**src/rtl/ali_dmod.sv**
```systemverilog
// +----------------------------------------------------------------------------+
// | Module      : ali_dmod                                                      |
// | Description : AXI-Lite control block with one ID register and four RW CFG   |
// |               registers, behind an independent write/read slave FSM pair.   |
// | Revision    : 1.0                                                           |
// +----------------------------------------------------------------------------+
`default_nettype none

module ali_dmod_control_s_axi #(
    parameter int ADDR_WIDTH = 12,
    parameter int DATA_WIDTH = 32
) (
    input  logic                    ap_clk,
    input  logic                    ap_rst_n,
    input  logic                    s_axi_control_awvalid,
    output logic                    s_axi_control_awready,
    input  logic [ADDR_WIDTH-1:0]   s_axi_control_awaddr,
    input  logic                    s_axi_control_wvalid,
    output logic                    s_axi_control_wready,
    input  logic [DATA_WIDTH-1:0]   s_axi_control_wdata,
    input  logic [DATA_WIDTH/8-1:0] s_axi_control_wstrb,
    output logic                    s_axi_control_bvalid,
    input  logic                    s_axi_control_bready,
    output logic [1:0]              s_axi_control_bresp,
    input  logic                    s_axi_control_arvalid,
    output logic                    s_axi_control_arready,
    input  logic [ADDR_WIDTH-1:0]   s_axi_control_araddr,
    output logic                    s_axi_control_rvalid,
    input  logic                    s_axi_control_rready,
    output logic [DATA_WIDTH-1:0]   s_axi_control_rdata,
    output logic [1:0]              s_axi_control_rresp
);

    localparam logic [1:0]  WR_IDLE = 2'd0;
    localparam logic [1:0]  WR_DATA = 2'd1;
    localparam logic [1:0]  WR_RESP = 2'd2;
    localparam logic [1:0]  WR_RST  = 2'd3;
    localparam logic [0:0]  RD_IDLE = 1'b0;
    localparam logic [0:0]  RD_DATA = 1'b1;
    localparam logic [31:0] c_id    = 32'hA11D_0D01;

    logic [1:0]            wstate;
    logic [1:0]            w_wstate_nxt;
    logic [0:0]            r_rstate;
    logic [0:0]            w_rstate_nxt;
    logic                  r_ar_en;
    logic [ADDR_WIDTH-1:2] r_awaddr;
    logic [31:0]           r_cfg [0:3];
    logic [31:0]           r_rdata;
    logic [31:0]           w_rd_value;
    logic                  w_awready;
    logic                  w_wready;
    logic                  w_bvalid;
    logic                  w_arready;
    logic                  w_rvalid;
    logic                  w_aw_hs;
    logic                  w_w_hs;
    logic                  w_ar_hs;
    logic                  w_unused;

    assign w_aw_hs  = s_axi_control_awvalid & w_awready;
    assign w_w_hs   = s_axi_control_wvalid & w_wready;
    assign w_ar_hs  = s_axi_control_arvalid & w_arready;
    assign w_unused = &{1'b0, s_axi_control_awaddr[1:0], s_axi_control_araddr[1:0]};

    // ---------------- write FSM ----------------
    always_ff @(posedge ap_clk) begin
        if (!ap_rst_n) wstate <= WR_RST;
        else           wstate <= w_wstate_nxt;
    end

    always_comb begin
        w_wstate_nxt = wstate;
        case (wstate)
            WR_RST:  w_wstate_nxt = WR_IDLE;
            WR_IDLE: if (w_aw_hs) w_wstate_nxt = WR_DATA;
            WR_DATA: if (w_w_hs)  w_wstate_nxt = WR_RESP;
            WR_RESP: if (s_axi_control_bready) w_wstate_nxt = WR_IDLE;
            default: w_wstate_nxt = WR_RST;
        endcase
    end

    always_comb begin
        w_awready = 1'b0;
        w_wready  = 1'b0;
        w_bvalid  = 1'b0;
        case (wstate)
            WR_IDLE: w_awready = 1'b1;
            WR_DATA: w_wready  = 1'b1;
            WR_RESP: w_bvalid  = 1'b1;
            default: ;
        endcase
    end

    // Register file; only CFG0..CFG3 (0x010..0x01C) are writable.
    always_ff @(posedge ap_clk) begin
        if (!ap_rst_n) begin
            r_awaddr <= '0;
            for (int i = 0; i < 4; i++) r_cfg[i] <= '0;
        end else begin
            if (w_aw_hs) r_awaddr <= s_axi_control_awaddr[ADDR_WIDTH-1:2];
            if (w_w_hs && r_awaddr[11:4] == 8'h01) begin
                for (int b = 0; b < 4; b++) begin
                    if (s_axi_control_wstrb[b])
                        r_cfg[r_awaddr[3:2]][8*b +: 8] <= s_axi_control_wdata[8*b +: 8];
                end
            end
        end
    end

    // ---------------- read FSM ----------------
    always_ff @(posedge ap_clk) begin
        if (!ap_rst_n) begin
            r_rstate <= RD_IDLE;
            r_ar_en  <= 1'b0;
        end else begin
            r_rstate <= w_rstate_nxt;
            r_ar_en  <= 1'b1;
        end
    end

    always_comb begin
        w_rstate_nxt = r_rstate;
        case (r_rstate)
            RD_IDLE: if (w_ar_hs) w_rstate_nxt = RD_DATA;
            RD_DATA: if (s_axi_control_rready) w_rstate_nxt = RD_IDLE;
            default: w_rstate_nxt = RD_IDLE;
        endcase
    end

    always_comb begin
        w_arready = 1'b0;
        w_rvalid  = 1'b0;
        case (r_rstate)
            RD_IDLE: w_arready = r_ar_en;
            RD_DATA: w_rvalid  = 1'b1;
            default: ;
        endcase
    end

    always_comb begin
        w_rd_value = 32'h0;
        if (s_axi_control_araddr[11:2] == 10'h000)
            w_rd_value = c_id;
        else if (s_axi_control_araddr[11:4] == 8'h01)
            w_rd_value = r_cfg[s_axi_control_araddr[3:2]];
    end

    // Captured from the pre-edge register value, so a same-cycle write is not seen.
    always_ff @(posedge ap_clk) begin
        if (!ap_rst_n)    r_rdata <= '0;
        else if (w_ar_hs) r_rdata <= w_rd_value;
    end

    assign s_axi_control_awready = w_awready;
    assign s_axi_control_wready  = w_wready;
    assign s_axi_control_bvalid  = w_bvalid;
    assign s_axi_control_bresp   = 2'b00;
    assign s_axi_control_arready = w_arready;
    assign s_axi_control_rvalid  = w_rvalid;
    assign s_axi_control_rdata   = r_rdata;
    assign s_axi_control_rresp   = 2'b00;

endmodule

module ali_dmod #(
    parameter int C_S_AXI_CONTROL_ADDR_WIDTH = 12,
    parameter int C_S_AXI_CONTROL_DATA_WIDTH = 32,
    parameter int C_OUT_TDATA_WIDTH          = 64,
    parameter int C_IN_TDATA_WIDTH           = 64,
    parameter int C_TUSER_WIDTH              = 8
) (
    input  logic                                    ap_clk,
    input  logic                                    ap_rst_n,
    input  logic                                    s_axi_control_awvalid,
    output logic                                    s_axi_control_awready,
    input  logic [C_S_AXI_CONTROL_ADDR_WIDTH-1:0]   s_axi_control_awaddr,
    input  logic                                    s_axi_control_wvalid,
    output logic                                    s_axi_control_wready,
    input  logic [C_S_AXI_CONTROL_DATA_WIDTH-1:0]   s_axi_control_wdata,
    input  logic [C_S_AXI_CONTROL_DATA_WIDTH/8-1:0] s_axi_control_wstrb,
    output logic                                    s_axi_control_bvalid,
    input  logic                                    s_axi_control_bready,
    output logic [1:0]                              s_axi_control_bresp,
    input  logic                                    s_axi_control_arvalid,
    output logic                                    s_axi_control_arready,
    input  logic [C_S_AXI_CONTROL_ADDR_WIDTH-1:0]   s_axi_control_araddr,
    output logic                                    s_axi_control_rvalid,
    input  logic                                    s_axi_control_rready,
    output logic [C_S_AXI_CONTROL_DATA_WIDTH-1:0]   s_axi_control_rdata,
    output logic [1:0]                              s_axi_control_rresp
);

    // Stream widths are placeholders for future ports; nothing is built from them yet.
    if (C_OUT_TDATA_WIDTH + C_IN_TDATA_WIDTH + C_TUSER_WIDTH < 0) begin : g_stream_reserved
    end

    ali_dmod_control_s_axi #(
        .ADDR_WIDTH (C_S_AXI_CONTROL_ADDR_WIDTH),
        .DATA_WIDTH (C_S_AXI_CONTROL_DATA_WIDTH)
    ) inst_control_s_axi (
        .ap_clk                (ap_clk),
        .ap_rst_n              (ap_rst_n),
        .s_axi_control_awvalid (s_axi_control_awvalid),
        .s_axi_control_awready (s_axi_control_awready),
        .s_axi_control_awaddr  (s_axi_control_awaddr),
        .s_axi_control_wvalid  (s_axi_control_wvalid),
        .s_axi_control_wready  (s_axi_control_wready),
        .s_axi_control_wdata   (s_axi_control_wdata),
        .s_axi_control_wstrb   (s_axi_control_wstrb),
        .s_axi_control_bvalid  (s_axi_control_bvalid),
        .s_axi_control_bready  (s_axi_control_bready),
        .s_axi_control_bresp   (s_axi_control_bresp),
        .s_axi_control_arvalid (s_axi_control_arvalid),
        .s_axi_control_arready (s_axi_control_arready),
        .s_axi_control_araddr  (s_axi_control_araddr),
        .s_axi_control_rvalid  (s_axi_control_rvalid),
        .s_axi_control_rready  (s_axi_control_rready),
        .s_axi_control_rdata   (s_axi_control_rdata),
        .s_axi_control_rresp   (s_axi_control_rresp)
    );

endmodule

`default_nettype wire

```
**config.mk**
```make
export PLATFORM = ihp-sg13g2
export DESIGN_NAME = ali_dmod
export DESIGN_NICKNAME = d
export VERILOG_FILES = /design/src/rtl/ali_dmod.sv
export SDC_FILE = /design/constraint.sdc
export NUM_CORES = 1
export LEC_CHECK = 0
export BUFFER_PORTS_ARGS = -buffer_cell sg13g2_buf_2
export CAP_MARGIN = 40
export CORE_MARGIN = 22
export CORE_UTILIZATION = 60
export DETAILED_ROUTE_END_ITERATION = 10
export GPL_TIMING_DRIVEN = 0
export PLACE_DENSITY = 0.84
export SETUP_SLACK_MARGIN = 0.15
export SLEW_MARGIN = 20
export SYNTH_ARGS = -nofsm -noshare
export SYNTH_HDL_FRONTEND = slang
export SYNTH_SLANG_ARGS = --single-unit
```
**constraint.sdc**
```tcl
create_clock -name ap_clk -period 2.3 [get_ports ap_clk]
set_input_delay 0 -clock ap_clk [delete_from_list [all_inputs] [get_ports ap_clk]]
set_output_delay 0 -clock ap_clk [all_outputs]
set_load 0.01 [all_outputs]
```
**ihp-sg13g2_excerpts/config.mk**
```make
# Some lines of ihp-sg13g2/config.mk
# A value set with ?= is a default, which the design's own settings replace.
export DONT_USE_CELLS += \
sg13g2_lgcp_1 \
sg13g2_sighold \
sg13g2_slgcp_1 \
sg13g2_dfrbp_2
export IO_PLACER_V ?= Metal2
export IO_PLACER_H ?= Metal3
export CORE_MARGIN ?= 17.5
export PLACE_DENSITY ?= 0.65
export MIN_ROUTING_LAYER    ?= Metal2
export MAX_ROUTING_LAYER    ?= Metal5
```
**ihp-sg13g2_excerpts/tech.lef**
```lef
# Some lines of ihp-sg13g2/lef/sg13g2_tech.lef
LAYER Metal1
  TYPE ROUTING ;
  DIRECTION HORIZONTAL ;
  PITCH 0.42 ;
  WIDTH 0.16 ;
END Metal1
LAYER Metal2
  TYPE ROUTING ;
  DIRECTION VERTICAL ;
  PITCH 0.48 ;
  WIDTH 0.20 ;
END Metal2
LAYER Metal3
  TYPE ROUTING ;
  DIRECTION HORIZONTAL ;
  PITCH 0.42 ;
  WIDTH 0.20 ;
END Metal3
LAYER Metal4
  TYPE ROUTING ;
  DIRECTION VERTICAL ;
  PITCH 0.48 ;
  WIDTH 0.20 ;
END Metal4
LAYER Metal5
  TYPE ROUTING ;
  DIRECTION HORIZONTAL ;
  PITCH 0.42 ;
  WIDTH 0.20 ;
END Metal5
# Some lines of ihp-sg13g2/lef/sg13g2_stdcell.lef
SITE CoreSite
  CLASS CORE ;
  SIZE 0.48 BY 3.78 ;
END CoreSite
```
**ihp-sg13g2_excerpts/setRC.tcl**
```tcl
# Some lines of ihp-sg13g2/setRC.tcl
# kohm/um and pF/um, for estimates until the routed wires are extracted.
set_layer_rc -layer Metal2 -resistance 2.53519E-03 -capacitance 1.69121E-04
set_layer_rc -layer Metal3 -resistance 1.54329E-03 -capacitance 1.82832E-04
set_layer_rc -layer Metal4 -resistance 6.31424E-04 -capacitance 1.66454E-04
set_layer_rc -layer Metal5 -resistance 6.84051E-04 -capacitance 8.57431E-05
set_wire_rc -signal -resistance 2.07259E-03 -capacitance 1.73072E-04
set_wire_rc -clock -resistance 2.48603E-03 -capacitance 1.44812E-04
```
**ihp-sg13g2_excerpts/cells.lib**
```liberty
/* An excerpt, not the whole library; the values are those that the flow read. Cells: for some kinds
   of gate, the type with the most total area after synthesis of run 1. Some cells of the worst
   setup path after layout of run 1 are included. Delay tables are given for some arcs of that path,
   cut to the rows and columns near its slews and loads. Other cells, attributes and tables are
   omitted. */
/* ihp-sg13g2/lib/sg13g2_stdcell_typ_1p20V_25C.lib */
library (sg13g2_stdcell_typ_1p20V_25C) {
  delay_model : table_lookup;
  capacitive_load_unit (1,pf);
  leakage_power_unit : "1pW";
  time_unit : "1ns";
  voltage_unit : "1V";
  input_threshold_pct_fall : 50;
  input_threshold_pct_rise : 50;
  nom_temperature : 25;
  nom_voltage : 1.2;
  output_threshold_pct_fall : 50;
  output_threshold_pct_rise : 50;
  slew_lower_threshold_pct_fall : 20;
  slew_lower_threshold_pct_rise : 20;
  slew_upper_threshold_pct_fall : 80;
  slew_upper_threshold_pct_rise : 80;
  operating_conditions (sg13g2_stdcell_typ_1p20V_25C) {
    process : 1;
    temperature : 25;
    voltage : 1.2;
  }
  lu_table_template (TIMING_DELAY_7x7ds1) {
    variable_1 : input_net_transition;
    variable_2 : total_output_net_capacitance;
  }
  cell (sg13g2_a21oi_1) {
    area : 9.072;
    pin (Y) {
      direction : "output";
      function : "!((A1*A2)+B1)";
      timing () {
        related_pin : "A2";
        timing_sense : negative_unate;
        timing_type : combinational;
        cell_rise (TIMING_DELAY_7x7ds1) {
          index_1 ("0.0186, 0.0966, 0.174");
          index_2 ("0.001, 0.0234, 0.039");
          values ( \
            "0.0549455, 0.186451, 0.276798", \
            "0.0831245, 0.219637, 0.310125", \
            "0.100136, 0.247476, 0.338835" \
          );
        }
      }
    }
    pin (A1) {
      direction : "input";
      capacitance : 0.00301392;
    }
    pin (A2) {
      direction : "input";
      capacitance : 0.00304949;
    }
    pin (B1) {
      direction : "input";
      capacitance : 0.00287829;
    }
  }
  cell (sg13g2_and2_1) {
    area : 9.072;
    cell_leakage_power : 137.61;
    pin (X) {
      direction : "output";
      function : "(A*B)";
    }
    pin (A) {
      direction : "input";
      capacitance : 0.00254256;
    }
    pin (B) {
      direction : "input";
      capacitance : 0.00253612;
    }
  }
  cell (sg13g2_and3_1) {
    area : 12.7008;
    pin (X) {
      direction : "output";
      function : "(A*B*C)";
      timing () {
        related_pin : "C";
        timing_sense : positive_unate;
        timing_type : combinational;
        cell_rise (TIMING_DELAY_7x7ds1) {
          index_1 ("0.174, 0.3294, 0.6408");
          index_2 ("0.001, 0.0234");
          values ( \
            "0.152779, 0.230248", \
            "0.18448, 0.264937", \
            "0.230182, 0.31692" \
          );
        }
      }
    }
    pin (A) {
      direction : "input";
      capacitance : 0.00253572;
    }
    pin (B) {
      direction : "input";
      capacitance : 0.00251441;
    }
    pin (C) {
      direction : "input";
      capacitance : 0.00252248;
    }
  }
  cell (sg13g2_buf_4) {
    area : 14.5152;
    pin (X) {
      direction : "output";
      function : "A";
      timing () {
        related_pin : "A";
        timing_sense : positive_unate;
        timing_type : combinational;
        cell_rise (TIMING_DELAY_7x7ds1) {
          index_1 ("0.0186, 0.0966");
          index_2 ("0.001, 0.0936, 0.156");
          values ( \
            "0.0708627, 0.146472, 0.190494", \
            "0.112562, 0.189354, 0.233147" \
          );
        }
      }
    }
    pin (A) {
      direction : "input";
      capacitance : 0.00370215;
    }
  }
  cell (sg13g2_buf_8) {
    area : 23.5872;
    pin (X) {
      direction : "output";
      function : "A";
      timing () {
        related_pin : "A";
        timing_sense : positive_unate;
        timing_type : combinational;
        cell_rise (TIMING_DELAY_7x7ds1) {
          index_1 ("0.0186, 0.0966");
          index_2 ("0.001, 0.1872");
          values ( \
            "0.0558704, 0.128711", \
            "0.0936785, 0.167695" \
          );
        }
      }
    }
    pin (A) {
      direction : "input";
      capacitance : 0.00856578;
    }
  }
  cell (sg13g2_dfrbpq_1) {
    area : 48.9888;
    cell_leakage_power : 510.516;
    pin (Q) {
      direction : "output";
      function : "IQ";
      timing () {
        related_pin : "CLK";
        timing_sense : non_unate;
        timing_type : rising_edge;
        cell_fall (TIMING_DELAY_7x7ds1) {
          index_1 ("0.0186, 0.0966, 0.174");
          index_2 ("0.001, 0.0234, 0.039");
          values ( \
            "0.154285, 0.209118, 0.243731", \
            "0.191894, 0.246853, 0.281603", \
            "0.217177, 0.272107, 0.306819" \
          );
        }
      }
    }
    pin (CLK) {
      direction : "input";
      capacitance : 0.00276968;
    }
    pin (D) {
      direction : "input";
      capacitance : 0.00141962;
    }
    pin (RESET_B) {
      direction : "input";
      capacitance : 0.00508666;
    }
    ff (IQ,IQN) {
      clear : "RESET_B'";
      clocked_on : "CLK";
      next_state : "D";
    }
  }
  cell (sg13g2_mux2_1) {
    area : 18.144;
    cell_leakage_power : 246.339;
    pin (X) {
      direction : "output";
      function : "(!S*A0)+(S*A1)";
    }
    pin (A0) {
      direction : "input";
      capacitance : 0.00278055;
    }
    pin (A1) {
      direction : "input";
      capacitance : 0.00288461;
    }
    pin (S) {
      direction : "input";
      capacitance : 0.00505031;
    }
  }
  cell (sg13g2_nand3_1) {
    area : 9.072;
    pin (Y) {
      direction : "output";
      function : "!(A*B*C)";
      timing () {
        related_pin : "B";
        timing_sense : negative_unate;
        timing_type : combinational;
        cell_fall (TIMING_DELAY_7x7ds1) {
          index_1 ("0.0966, 0.174, 0.3294");
          index_2 ("0.001, 0.0234, 0.039");
          values ( \
            "0.0793009, 0.223065, 0.316535", \
            "0.0964369, 0.254611, 0.349713", \
            "0.119542, 0.308527, 0.411013" \
          );
        }
      }
    }
    pin (A) {
      direction : "input";
      capacitance : 0.00287977;
    }
    pin (B) {
      direction : "input";
      capacitance : 0.00300949;
    }
    pin (C) {
      direction : "input";
      capacitance : 0.00297917;
    }
  }
  cell (sg13g2_nor4_2) {
    area : 21.7728;
    pin (Y) {
      direction : "output";
      function : "!(A+B+C+D)";
      timing () {
        related_pin : "A";
        timing_sense : negative_unate;
        timing_type : combinational;
        cell_rise (TIMING_DELAY_7x7ds1) {
          index_1 ("0.0186, 0.0966, 0.174");
          index_2 ("0.001, 0.0468");
          values ( \
            "0.111204, 0.386114", \
            "0.13666, 0.41212", \
            "0.153314, 0.431654" \
          );
        }
      }
    }
    pin (A) {
      direction : "input";
      capacitance : 0.00575888;
    }
    pin (B) {
      direction : "input";
      capacitance : 0.00571716;
    }
    pin (C) {
      direction : "input";
      capacitance : 0.00567206;
    }
    pin (D) {
      direction : "input";
      capacitance : 0.00553397;
    }
  }
}
```
## Cells and area after synthesis of run 1, for the excerpt's cell types

Instances and area:

| cell type | number | total area (µm²) |
|---|---|---|
| dfrbpq_1 | 174 | 8,524.1 |
| mux2_1 | 96 | 1,741.8 |
| and2_1 | 102 | 925.3 |
| a21oi_1 | 65 | 589.7 |
| nand3_1 | 44 | 399.2 |
| buf_4 | 15 | 217.7 |
| buf_8 | 5 | 117.9 |
| nor4_2 | 2 | 43.5 |
| and3_1 | 1 | 12.7 |
| types not in the excerpt (22) | 301 | 3,749.5 |
| total | 805 | 16,321.5 |

## Worst setup path after layout of run 1, arc by arc

Extracted parasitics: loads include the wires, and delays are computed at the effective capacitance, not at the whole load.

- Path kind: register to register
- Clock arrival at the launching flip-flop: 0.3707 ns

Arc by arc:

| cell type | timing arc | edges | input wire delay (ns) | slew at the input (ns) | load capacitance (pF) | arc delay (ns) | output arrival (ns) |
|---|---|---|---|---|---|---|---|
| dfrbpq_1 | CLK to Q | rise to fall | 0.0000 | 0.0261 | 0.0122 | 0.1851 | 0.5559 |
| nor4_2 | A to Y | fall to rise | 0.0001 | 0.0456 | 0.0144 | 0.2004 | 0.7564 |
| and3_1 | C to X | rise to rise | 0.0002 | 0.1762 | 0.0061 | 0.1708 | 0.9274 |
| buf_4 | A to X | rise to rise | 0.0001 | 0.0443 | 0.0449 | 0.1202 | 1.0477 |
| buf_8 | A to X | rise to rise | 0.0008 | 0.0599 | 0.0194 | 0.0831 | 1.1316 |
| buf_1 | A to X | rise to rise | 0.0001 | 0.0248 | 0.0498 | 0.1914 | 1.3230 |
| buf_2 | A to X | rise to rise | 0.0006 | 0.2072 | 0.0298 | 0.1711 | 1.4947 |
| buf_1 | A to X | rise to rise | 0.0001 | 0.0744 | 0.0668 | 0.2596 | 1.7544 |
| nand3_1 | B to Y | rise to fall | 0.0014 | 0.2756 | 0.0065 | 0.1552 | 1.9110 |
| a21oi_1 | A2 to Y | fall to rise | 0.0001 | 0.1053 | 0.0035 | 0.1006 | 2.0117 |

- Arrival time: 2.0117 ns
- Data required time: 2.5410 ns
- Setup slack: 0.5293 ns

==> out/qor.csv, run 1 <==
stage;metric;value;unit
floorplanning;Die H;209;um
status;run status;finished, violations left;
timing;setup TNS;0;ns
flow_run;Max Cap Violations;0;
power_and_ir_drop;pwr dens;359;nW/um^2
power_and_ir_drop;Lkg Pwr;518;nW
synth;fraction of the mapped netlist area in simple logic gates;16.4;%
synth;top-area cell type share of the netlist area;52.2;%
worst_setup_path;Crit. End Element;flop;
synth;main combinational cell family by area after synthesis;multiplexers;
synth;Mapped Cells;805;
layout;most frequent cells in the layout;dfrbpq_1 (174), tiehi (174), buf_2 (116), and2_1 (102);
timing;RSZ-0062 raised after global routing;false;
synth;#FFs+latches synth;174;
power_and_ir_drop;VDD IR max;0.00549;V
detailed_routing;drc violations;0;
clock_tree;CTS Buffer Depth;3;
clock_tree;H-tree levels;5;
placed_design;DP Area;18900;sq um
worst_setup_path;crit-path max FO;8;
global_route;gr usage total;12.2;%
placed_design;dpl hpwl;29100;um
layout;Finished Core Util;79.5;%
timing;Slew Viols, Final;0;
clock_tree;TritonCTS clock tree;built;
global_route;vias in the first global route;7776;
layout;Final Cell Area;21300;sq um
global_route;gr ovfl total;0;
worst_setup_path;reg2reg start;inst_control_s_axi.r_awaddr[11]$_SDFFE_PN0P_;
placed_design;Placed Instances;1130;
clock_tree;Num CTS Buffers;49;
layout;share of cells above drive strength 1;18.3;%
layout;synthesis-to-finish area growth;30.4;%
synth;synth warn;1;
detailed_routing;per-cell routed wire length;32.6;um
worst_setup_path;worst setup path startpoint;inst_control_s_axi.r_awaddr[11]$_SDFFE_PN0P_;
detailed_routing;routed vias/inst;6.13;
floorplanning;# Taps;0;
floorplanning;Die W;209;um
timing;hold_ws;0.0341;ns
placed_design;pre-CTS setup slack;0.608;ns
synth;area leader, netlist;dfrbpq_1;
synth;syn avg cell area;20.3;sq um
synth;Synth cell types;31;
floorplanning;I/O pin count;108;
synth;top cells by area, synth;dfrbpq_1 (52%), mux2_1 (11%), mux4_1 (7.5%), and2_1 (5.7%), a21oi_1 (3.6%);
detailed_routing;final wirelength;40600;um
synth;ys flop type;dfrbpq_1;
clock_tree;setup repair bufs after CTS;0;
floorplanning;core area;26800;sq um
power_and_ir_drop;Tot Pwr;7.65;mW
worst_setup_path;Critical Path AT;2.01;ns
timing;worst clock skew;0.00464;ns
worst_hold_path;Hold Crit Class;input port to flop;
synth;Syn Std Cell Area;16300;sq um
synth;xor and xnor area share after synthesis;0;%
status;failing checks;fanout limit;
placed_design;I/O Buffers;97;
floorplanning;FP Rows;43;
timing;final setup vio count;0;
clock_tree;clock sink total;174;
global_route;largest net degree at the start of global routing;17;
clock_tree;clk root buf;buf_8;
timing;final worst path period share;77.0;%
worst_hold_path;min-delay src;s_axi_control_araddr[8];
timing;hold violation count in the final report;0;
clock_tree;clock slew at reported path FFs;0.03;ns
floorplanning;Starting Density;61.0;%
global_route;global-route wire length before repair;60100;um
global_route;antenna violations before repair;0;
layout;n_diodes;0;
timing;max-fanout violation count;1;
detailed_routing;DRT Pass-1 Iters;4;
timing;min Tclk post-route;1.77;ns
layout;post-layout net count;1300;
worst_setup_path;WP data required;2.54;ns
timing;Worst Tran Pin Value;0.545;ns
worst_setup_path;crit start category;flop;
detailed_routing;via count;7638;
clock_tree;Skew-Pair Late Insertion Delay;0.37;ns
timing;Setup WS post-layout;0.529;ns
floorplanning;die area;43700;sq um
detailed_routing;Antenna Nets Post-Route;0;
timing;Peak Freq;565;MHz
synth;post-synthesis compound-gate area fraction;6.85;%
timing;relative slew slack;78.3;%
worst_setup_path;crit path kind;flop to flop;
layout;Non-Filler Instances;1245;
detailed_routing;DR iter-0 viols;530;
synth;post-synthesis mux area share;18.1;%
synth;register area share after synthesis;52.2;%
placed_design;placer congestion estimate;0.513;
[layout make-up]
| cell class | instances | area, sq um |
|---|---|---|
| inverters | 36 | 196 |
| plain buffers | 83 | 827 |
| tie cells | 178 | 1290 |
| clock buffers | 49 | 1500 |
| fillers | 947 | 5470 |
| flip-flops and latches | 174 | 8520 |
| clock inverters | 14 | 76.2 |
| multi-input cells | 510 | 6760 |
| repair buffers | 201 | 2110 |
[power by group]
group / internal, mW / total, mW / switching, mW
sequential: 4.11 / 4.11 / 0.00538
clock: 2.08 / 3.10 / 1.01
combinational: 0.186 / 0.438 / 0.251
total: 6.37 / 7.65 / 1.27
[critical path, stage by stage (launching register included)]
cell and delay [ns]:
dfrbpq_1 0.19, nor4_2 0.20, and3_1 0.17, buf_4 0.12, buf_8 0.08, buf_1 0.19, buf_2 0.17, buf_1 0.26
nand3_1 0.16, a21oi_1 0.10
[sequential cells by signal, indices dropped and copies added (netlist names)]
register                                flops
inst_control_s_axi.r_ar_en                  1
inst_control_s_axi.r_awaddr                10
inst_control_s_axi.r_cfg                  128
inst_control_s_axi.r_rstate                 1
inst_control_s_axi.s_axi_control_rdata     32
inst_control_s_axi.wstate                   2
[path summary, 6_finish.rpt]
path                                                                                 to  slack (ns)  cells after the start
worst min-delay path            inst_control_s_axi.s_axi_control_rdata[11]$_SDFFE_PN0P_        0.03                      5
worst min register to register                inst_control_s_axi.r_cfg[3][12]$_DFFE_PP_        0.31                      2
worst max register to register                inst_control_s_axi.r_cfg[3][31]$_DFFE_PP_        0.53                      9
worst max-delay path                          inst_control_s_axi.r_cfg[3][31]$_DFFE_PP_        0.53                      9
[cell families (layout without fill, tap and decap cells)]
kind of cell / Yosys count / after routing
AOI/OAI and AO/OA: 119 / 119
buffers and inverters: 119 / 383
DFF: 174 / 174
muxes: 128 / 128
other: 2 / 178
and+or+nand+nor: 263 / 263
[cell usage after synthesis (5+ instances only)]
master,number
dfrbpq_1,174
nand2_1,13
buf_2,19
and2_1,102
a21oi_1,65
inv_1,36
buf_8,5
and4_1,8
mux2_1,96
nand2_2,10
nand4_1,13
nor3_2,30
nor2b_1,6
nand3_1,44
o21ai_1,32
a22oi_1,22
mux4_1,32
buf_1,44
buf_4,15
nor2_1,23
[per-layer routing]
metal	share of wire, %	vias to the layer above	wire length (um)	track usage [%]
Metal1	-	3699	-	-
Metal2	51	3516	20600	30.5
Metal5	0.30	-	123	0
Metal4	8.1	12	3290	1.71
Metal3	41	411	16500	18.3
[what timing repair did]
action	in CTS	in global routing
hold buffers	52	0
hold endpoints to repair	145	0
gates resized for setup	0	0
No activity file was read; power rests on OpenSTA's default activity.
==> run 2, diff against run 1 <==
--- a/config.mk
+++ b/config.mk
@@ -5,13 +5,14 @@
 export SDC_FILE = /design/constraint.sdc
 export NUM_CORES = 1
 export LEC_CHECK = 0
+export ABC_AREA = 1
 export BUFFER_PORTS_ARGS = -buffer_cell sg13g2_buf_2
 export CAP_MARGIN = 40
 export CORE_MARGIN = 22
-export CORE_UTILIZATION = 60
+export CORE_UTILIZATION = 53
 export DETAILED_ROUTE_END_ITERATION = 10
 export GPL_TIMING_DRIVEN = 0
-export PLACE_DENSITY = 0.84
+export PLACE_DENSITY = 0.78
 export SETUP_SLACK_MARGIN = 0.15
 export SLEW_MARGIN = 20
 export SYNTH_ARGS = -nofsm -noshare
==> constraint.sdc (replaced) <==
create_clock -name ap_clk -period 1.6 [get_ports ap_clk]
set_input_delay 0 -clock ap_clk [delete_from_list [all_inputs] [get_ports ap_clk]]
set_output_delay 0 -clock ap_clk [all_outputs]
set_load 0.01 [all_outputs]
==> out/qor.csv, run 2 <==
stage;metric;value;unit
status;run status;finished, violations left;
status;failing checks;fanout limit;
synth;top-area cell type share of the netlist area;52.2;%
timing;Worst Tran Pin Value;0.315;ns
detailed_routing;via count;9539;
layout;max reg flops;128;
worst_setup_path;FF-to-FF path depth;14;
global_route;gr ovfl total;0;
layout;synthesis-to-finish area growth;40.2;%
detailed_routing;DR iter-0 viols;792;
detailed_routing;per-cell routed wire length;29.2;um
timing;hold violation count in the final report;0;
detailed_routing;Antenna Nets Post-Route;0;
floorplanning;Starting Density;53.6;%
timing;Slew Viols, Final;0;
synth;synth warn;1;
timing;relative slew slack;87.4;%
worst_setup_path;Crit. End Element;flop;
floorplanning;core area;30500;sq um
detailed_routing;final wirelength;46200;um
clock_tree;clock sink total;174;
synth;syn avg cell area;15.3;sq um
floorplanning;Die H;220;um
worst_setup_path;crit path kind;flop to flop;
power_and_ir_drop;VDD IR max;0.0110;V
floorplanning;# Taps;0;
synth;Mapped Cells;1065;
synth;ys flop type;dfrbpq_1;
timing;Peak Freq;663;MHz
worst_setup_path;reg2reg end;inst_control_s_axi.r_cfg[1][11]$_SDFFCE_PN0P_;
global_route;largest net degree at the start of global routing;17;
timing;max-fanout violation count;1;
global_route;antenna violations before repair;0;
timing;RSZ-0062 raised after global routing;true;
detailed_routing;Metal4 WL post-DR;4420;um
worst_setup_path;WP data required;1.85;ns
clock_tree;Skew-Pair Late Insertion Delay;0.38;ns
detailed_routing;DR WL Metal3;19500;um
placed_design;placer congestion estimate;0.535;
global_route;Metal2 Usage GRT;30.1;%
clock_tree;clock slew at reported path FFs;0.03;ns
placed_design;I/O Buffers;97;
timing;final worst path period share;94.3;%
floorplanning;FP Rows;46;
global_route;Top Usage Layer GRT;Metal2;
synth;count leader, synth;nand3_1;
layout;most frequent cells in the layout;nand3_1 (194), tiehi (174), dfrbpq_1 (173), buf_2 (130), nand2_1 (126);
worst_setup_path;reg2reg start;inst_control_s_axi.wstate[0]$_SDFFE_PN1P_;
global_route;GRT Metal4 Usage;0.745;%
global_route;global-route wire length before repair;65400;um
global_route;vias in the first global route;9053;
synth;top cells by area, synth;dfrbpq_1 (52%), nand3_1 (11%), o21ai_1 (6.7%), nand2_1 (5.9%), a21oi_1 (4.9%);
synth;area leader, netlist;dfrbpq_1;
worst_setup_path;Critical Path AT;1.76;ns
worst_hold_path;WHS Path Cells;6;
detailed_routing;drc violations;0;
worst_hold_path;min-delay src;s_axi_control_wstrb[2];
floorplanning;Die W;220;um
worst_hold_path;WHS Endpoint;inst_control_s_axi.r_cfg[1][16]$_SDFFCE_PN0P_;
power_and_ir_drop;Lkg Pwr;672;nW
worst_setup_path;crit-path max FO;8;
power_and_ir_drop;pwr dens;489;nW/um^2
layout;largest register by flop count;inst_control_s_axi.r_cfg;
detailed_routing;Metal2 WL;22000;um
detailed_routing;routed vias/inst;6.03;
clock_tree;H-tree levels;5;
clock_tree;TritonCTS clock tree;built;
power_and_ir_drop;Tot Pwr;11.2;mW
timing;final setup vio count;0;
worst_hold_path;Hold Crit Class;input port to flop;
worst_setup_path;crit start category;flop;
global_route;routing usage on Metal3;18.7;%
timing;min Tclk post-route;1.51;ns
flow_run;Max Cap Violations;0;
worst_setup_path;Reg2Reg Setup Slack;0.09;ns
timing;worst clock skew;0.00842;ns
synth;synth cell count leaders;nand3_1 (194), dfrbpq_1 (174), nand2_1 (132);
layout;most common cell after layout, fill and taps aside;nand3_1;
clock_tree;clk root buf;buf_8;
synth;Syn Std Cell Area;16300;sq um
timing;hold_ws;0.00390;ns
synth;register area share after synthesis;52.2;%
clock_tree;CTS Buffer Depth;3;
detailed_routing;DRT Pass-1 Iters;5;
layout;n_diodes;0;
clock_tree;Num CTS Buffers;49;
layout;share of cells above drive strength 1;20.3;%
synth;#FFs+latches synth;174;
global_route;gr usage total;12.1;%
floorplanning;I/O pin count;108;
synth;Synth cell types;27;
layout;post-layout net count;1637;
placed_design;dpl hpwl;32600;um
floorplanning;die area;48200;sq um
## run 2: cell types whose count changed in the layout (fill, tap and decap cells not counted), sizes merged, moves of 11 or more
| cell | delta |
|---|---|
| nor3 | -26 |
| buf | +82 |
| mux4 | -32 |
| nand3 | +150 |
| a22oi | -21 |
| nand2 | +117 |
| a21oi | +33 |
| and2 | -102 |
| nor2b | +28 |
| nor2 | +83 |
| inv | +28 |
| o21ai | +88 |
| a21o | +11 |
| mux2 | -96 |
## run 2: per-stage QoR
step / utilization [%] / cell area, sq um / TNS, ns / std cells / worst slack [ns]
2_1_floorplan: - / 17600 / 0 / 1241 / 0.334
3_3_place_gp: 60.7 / 18500 / 0 / 1338 / 0.139
3_5_place_dp: 62.5 / 19000 / -7.41 / 1412 / -0.188
4_1_cts: 72.2 / 22000 / 0 / 1553 / 0.104
5_1_grt: 75.2 / 22900 / 0 / 1582 / 0.0389
6_report: 75.2 / 22900 / 0 / 1582 / 0.0915
## run 2: worst max path at each step
stage | to | start | slack [ns] | cells after the start
6_report | inst_control_s_axi.r_cfg[1][11]$_SDFFCE_PN0P_ | inst_control_s_axi.wstate[0]$_SDFFE_PN1P_ | 0.09 | 14
5_1_grt | inst_control_s_axi.r_cfg[1][11]$_SDFFCE_PN0P_ | inst_control_s_axi.wstate[0]$_SDFFE_PN1P_ | 0.04 | 14
4_1_cts | inst_control_s_axi.r_cfg[1][3]$_SDFFCE_PN0P_ | inst_control_s_axi.wstate[0]$_SDFFE_PN1P_ | 0.10 | 12
3_5_place_dp | inst_control_s_axi.r_cfg[3][31]$_DFFE_PP_ | inst_control_s_axi.wstate[0]$_SDFFE_PN1P_ | -0.19 | 12
3_3_place_gp | inst_control_s_axi.r_cfg[2][30]$_SDFFCE_PN0P_ | inst_control_s_axi.wstate[0]$_SDFFE_PN1P_ | 0.14 | 11
2_1_floorplan | inst_control_s_axi.r_cfg[2][0]$_SDFFCE_PN0P_ | inst_control_s_axi.wstate[0]$_SDFFE_PN1P_ | 0.33 | 11
## run 2: what timing repair did
action	CTS	global route
hold buffers	61	0
setup endpoints to repair	139	137
setup buffers	17	29
gates resized for setup	70	96
endpoints found under the hold margin	147	0
pin swaps	13	32
## run 2: final cells by class
type                            instances  area [sq um]
Buffer                                 97          1210
Clock buffer                           49          1500
Clock inverter                         14          76.2
Fill cell                            1266          7560
Inverter                               64           352
Multi-Input combinational cell        728          6520
Sequential cell                       174          8530
Tie cell                              178          1290
Timing Repair Buffer                  278          3430
## run 2: power breakdown
group	total (mW)	internal (mW)	switching, mW
Combinational	0.758	0.320	0.438
Sequential	5.98	5.97	0.0145
Clock	4.46	2.99	1.47
Total	11.2	9.28	1.92
## run 2: cells by family after synthesis
| logic type | Yosys count | synth area share, % |
|---|---|---|
| AND/OR/NAND/NOR | 498 | 25.6 |
| AO/OA/AOI/OAI | 230 | 13.4 |
| flip-flops | 174 | 52.2 |
| buffers and inverters | 161 | 8.80 |
| other | 2 | 0.0888 |
## run 2: routing by layer
metal | up-vias | part of all wire [%]
Metal1 | 4560 | -
Metal2 | 4338 | 48
Metal3 | 610 | 42
Metal4 | 31 | 9.6
Metal5 | - | 0.71
## run 2: critical path: stages, from the launching register on
cell and delay [ns]:
dfrbpq_2 0.19, nor2b_2 0.14, nand2_2 0.06, nor2_2 0.05, nand2b_2 0.07, a21oi_2 0.08
nor2_2 0.05, buf_8 0.08, nor3_2 0.13, buf_1 0.12, buf_2 0.10, buf_8 0.08
buf_16 0.07, nand3_1 0.11, nand2_1 0.07
==> run 3, diff against run 2 <==
--- a/config.mk
+++ b/config.mk
@@ -8,12 +8,12 @@
 export ABC_AREA = 1
 export BUFFER_PORTS_ARGS = -buffer_cell sg13g2_buf_2
 export CAP_MARGIN = 40
+export CORE_ASPECT_RATIO = 0.75
 export CORE_MARGIN = 22
 export CORE_UTILIZATION = 53
 export DETAILED_ROUTE_END_ITERATION = 10
 export GPL_TIMING_DRIVEN = 0
 export PLACE_DENSITY = 0.78
-export SETUP_SLACK_MARGIN = 0.15
 export SLEW_MARGIN = 20
 export SYNTH_ARGS = -nofsm -noshare
 export SYNTH_HDL_FRONTEND = slang
==> out/qor.csv, run 3 (same netlist as run 2, synthesis figures left out) <==
stage;metric;value;unit
status;run status;finished, violations left;
status;failing checks;fanout limit;
floorplanning;FP Rows;40;
power_and_ir_drop;VDD IR max;0.00999;V
worst_setup_path;crit-path cells;dlygate4sd3_1, buf_2, buf_8, buf_1, buf_1, buf_1, buf_2, buf_1, buf_1, nand3_1, nand2_1;
clock_tree;TritonCTS clock tree;built;
timing;final setup vio count;0;
timing;min Tclk post-route;1.55;ns
layout;max reg flops;128;
detailed_routing;per-cell routed wire length;29.5;um
layout;largest register by flop count;inst_control_s_axi.r_cfg;
placed_design;Placed Instances;1412;
worst_setup_path;crit start category;input port;
layout;most frequent cells in the layout;nand3_1 (194), tiehi (174), dfrbpq_1 (173), buf_2 (137), nand2_1 (131);
global_route;antenna violations before repair;0;
worst_hold_path;Hold Crit Class;input port to flop;
clock_tree;clk root buf;buf_8;
worst_setup_path;Critical Path AT;1.80;ns
global_route;largest net degree at the start of global routing;17;
floorplanning;Die W;247;um
worst_setup_path;reg2reg start;inst_control_s_axi.r_awaddr[2]$_SDFFE_PN0P_;
global_route;global-route wire length before repair;67800;um
worst_setup_path;reg2reg end;inst_control_s_axi.r_cfg[1][20]$_SDFFCE_PN0P_;
global_route;gr ovfl total;0;
worst_setup_path;crit-path max FO;8;
worst_hold_path;WHS Endpoint;inst_control_s_axi.r_cfg[0][7]$_SDFFCE_PN0P_;
worst_setup_path;crit path buf inv count;9;
power_and_ir_drop;pwr dens;508;nW/um^2
layout;n_diodes;0;
floorplanning;I/O pin count;108;
global_route;vias in the first global route;9065;
flow_run;Max Cap Violations;0;
placed_design;DP Area;19000;sq um
placed_design;dpl hpwl;34000;um
worst_setup_path;WP data required;1.85;ns
layout;Final Cell Area;22000;sq um
detailed_routing;DRT Pass-1 Iters;5;
worst_hold_path;WHS Path Cells;6;
layout;Non-Filler Instances;1552;
detailed_routing;routed vias/inst;5.87;
worst_hold_path;min-delay src;s_axi_control_wstrb[0];
clock_tree;Skew-Pair Late Insertion Delay;0.38;ns
timing;Peak Freq;645;MHz
floorplanning;Die H;196;um
power_and_ir_drop;Lkg Pwr;696;nW
clock_tree;H-tree levels;5;
clock_tree;CTS Buffer Depth;3;
worst_setup_path;crit path kind;input port to flop;
timing;Setup WS post-layout;0.0502;ns
timing;relative slew slack;86.9;%
clock_tree;clock sink total;174;
timing;max-fanout violation count;1;
detailed_routing;final wirelength;45700;um
timing;Slew Viols, Final;0;
worst_setup_path;FF-to-FF path depth;10;
detailed_routing;drc violations;0;
floorplanning;Starting Density;53.3;%
layout;most common cell after layout, fill and taps aside;nand3_1;
layout;post-layout net count;1607;
global_route;gr usage total;12.5;%
timing;Worst Tran Pin Value;0.329;ns
placed_design;I/O Buffers;97;
clock_tree;Num CTS Buffers;49;
worst_setup_path;Reg2Reg Setup Slack;0.07;ns
worst_setup_path;slowest stage delay, CP;0.34;ns
layout;Fillers;1420;
timing;final worst path period share;96.9;%
detailed_routing;DR iter-0 viols;751;
layout;share of cells above drive strength 1;18.4;%
worst_setup_path;slowest stage cell, crit path;dlygate4sd3_1;
timing;worst clock skew;0.00696;ns
floorplanning;# Taps;0;
worst_setup_path;Crit. End Element;flop;
worst_setup_path;CP most frequent cell;buf_1;
floorplanning;core area;30600;sq um
timing;hold violation count in the final report;0;
detailed_routing;Antenna Nets Post-Route;0;
placed_design;pre-CTS setup slack;-0.200;ns
worst_setup_path;delay-heaviest family, CP;buffers and inverters;
clock_tree;clock slew at reported path FFs;0.03;ns
layout;synthesis-to-finish area growth;34.6;%
detailed_routing;via count;9111;
placed_design;placer congestion estimate;0.540;
floorplanning;die area;48400;sq um
[run 3: cell types whose count changed in the layout (fill, tap and decap cells not counted), sizes merged]
cell         before  now
buf             363  338
dlygate4sd3      60   56
dlygate4sd2       1    0
[run 3: worst max-delay path by stage]
| stage | from | endpoint | slack (ns) | cells after the start |
|---|---|---|---|---|
| CTS | inst_control_s_axi.r_awaddr[4]$_SDFFE_PN0P_ | inst_control_s_axi.r_cfg[1][2]$_SDFFCE_PN0P_ | -0.03 | 12 |
| global placement | inst_control_s_axi.r_ar_en$_DFF_P_ | inst_control_s_axi.s_axi_control_rdata[9]$_SDFFE_PN0P_ | -0.09 | 6 |
| global route | inst_control_s_axi.wstate[0]$_SDFFE_PN1P_ | inst_control_s_axi.r_cfg[2][18]$_SDFFCE_PN0P_ | -0.008 | 11 |
| detailed placement | inst_control_s_axi.wstate[0]$_SDFFE_PN1P_ | inst_control_s_axi.r_cfg[3][22]$_DFFE_PP_ | -0.20 | 12 |
| finish | ap_rst_n | inst_control_s_axi.r_cfg[2][6]$_SDFFCE_PN0P_ | 0.05 | 11 |
| floorplan | inst_control_s_axi.wstate[0]$_SDFFE_PN1P_ | inst_control_s_axi.r_cfg[2][0]$_SDFFCE_PN0P_ | 0.33 | 11 |
[run 3: area by class of cell]
type,instances,area [sq um],area share (%)
Timing Repair Buffer,248,2660,12.1
Tie cell,178,1290,5.88
Clock inverter,14,76.2,0.347
Buffer,97,1110,5.07
Clock buffer,49,1500,6.84
Sequential cell,174,8530,38.8
Inverter,64,350,1.59
Multi-Input combinational cell,728,6460,29.4
[run 3: layer usage]
layer	routed length (um)	vias to the layer above	global-route usage (%)	share of wire [%]
Metal4	3600	27	0.541	7.9
Metal1	-	4485	-	-
Metal5	251	-	0.0568	0.55
Metal2	20600	4090	28.5	45
Metal3	21300	509	21.6	47
[run 3: repair_timing]
action | in CTS | in global routing
endpoints found under the hold margin | 145 | 0
endpoints found under the setup margin | 120 | 133
resized for setup | 24 | 54
hold buffers | 56 | 0
cloned | 0 | 0
setup buffers | 11 | 10
pin swaps | 6 | 8
[run 3: power breakdown]
group	internal, mW	switching [mW]
clock network	2.99	1.48
logic	0.291	0.429
registers	5.97	0.0152
[run 3: worst register-to-register path: stages, from the launching register on]
cell and delay, ns:
dfrbpq_1 0.18, buf_1 0.19, inv_1 0.08, buf_1 0.12
buf_1 0.19, nor3_2 0.15, buf_8 0.12, buf_8 0.08
buf_2 0.15, nand3_1 0.11, nand2_1 0.05
[run 3: through the flow]
step	hold WS (ns)	setup TNS (ns)	utilization, %	power, mW
global placement	0.157	-0.107	60.4	6.55
CTS	0.00908	-0.154	70.9	11.1
global route	0.0276	-0.0164	71.8	11.4
detailed placement	0.154	-10.38	62.1	6.61
finish	0.0280	0	71.8	11.2
floorplan	0.0322	0	-	6.36
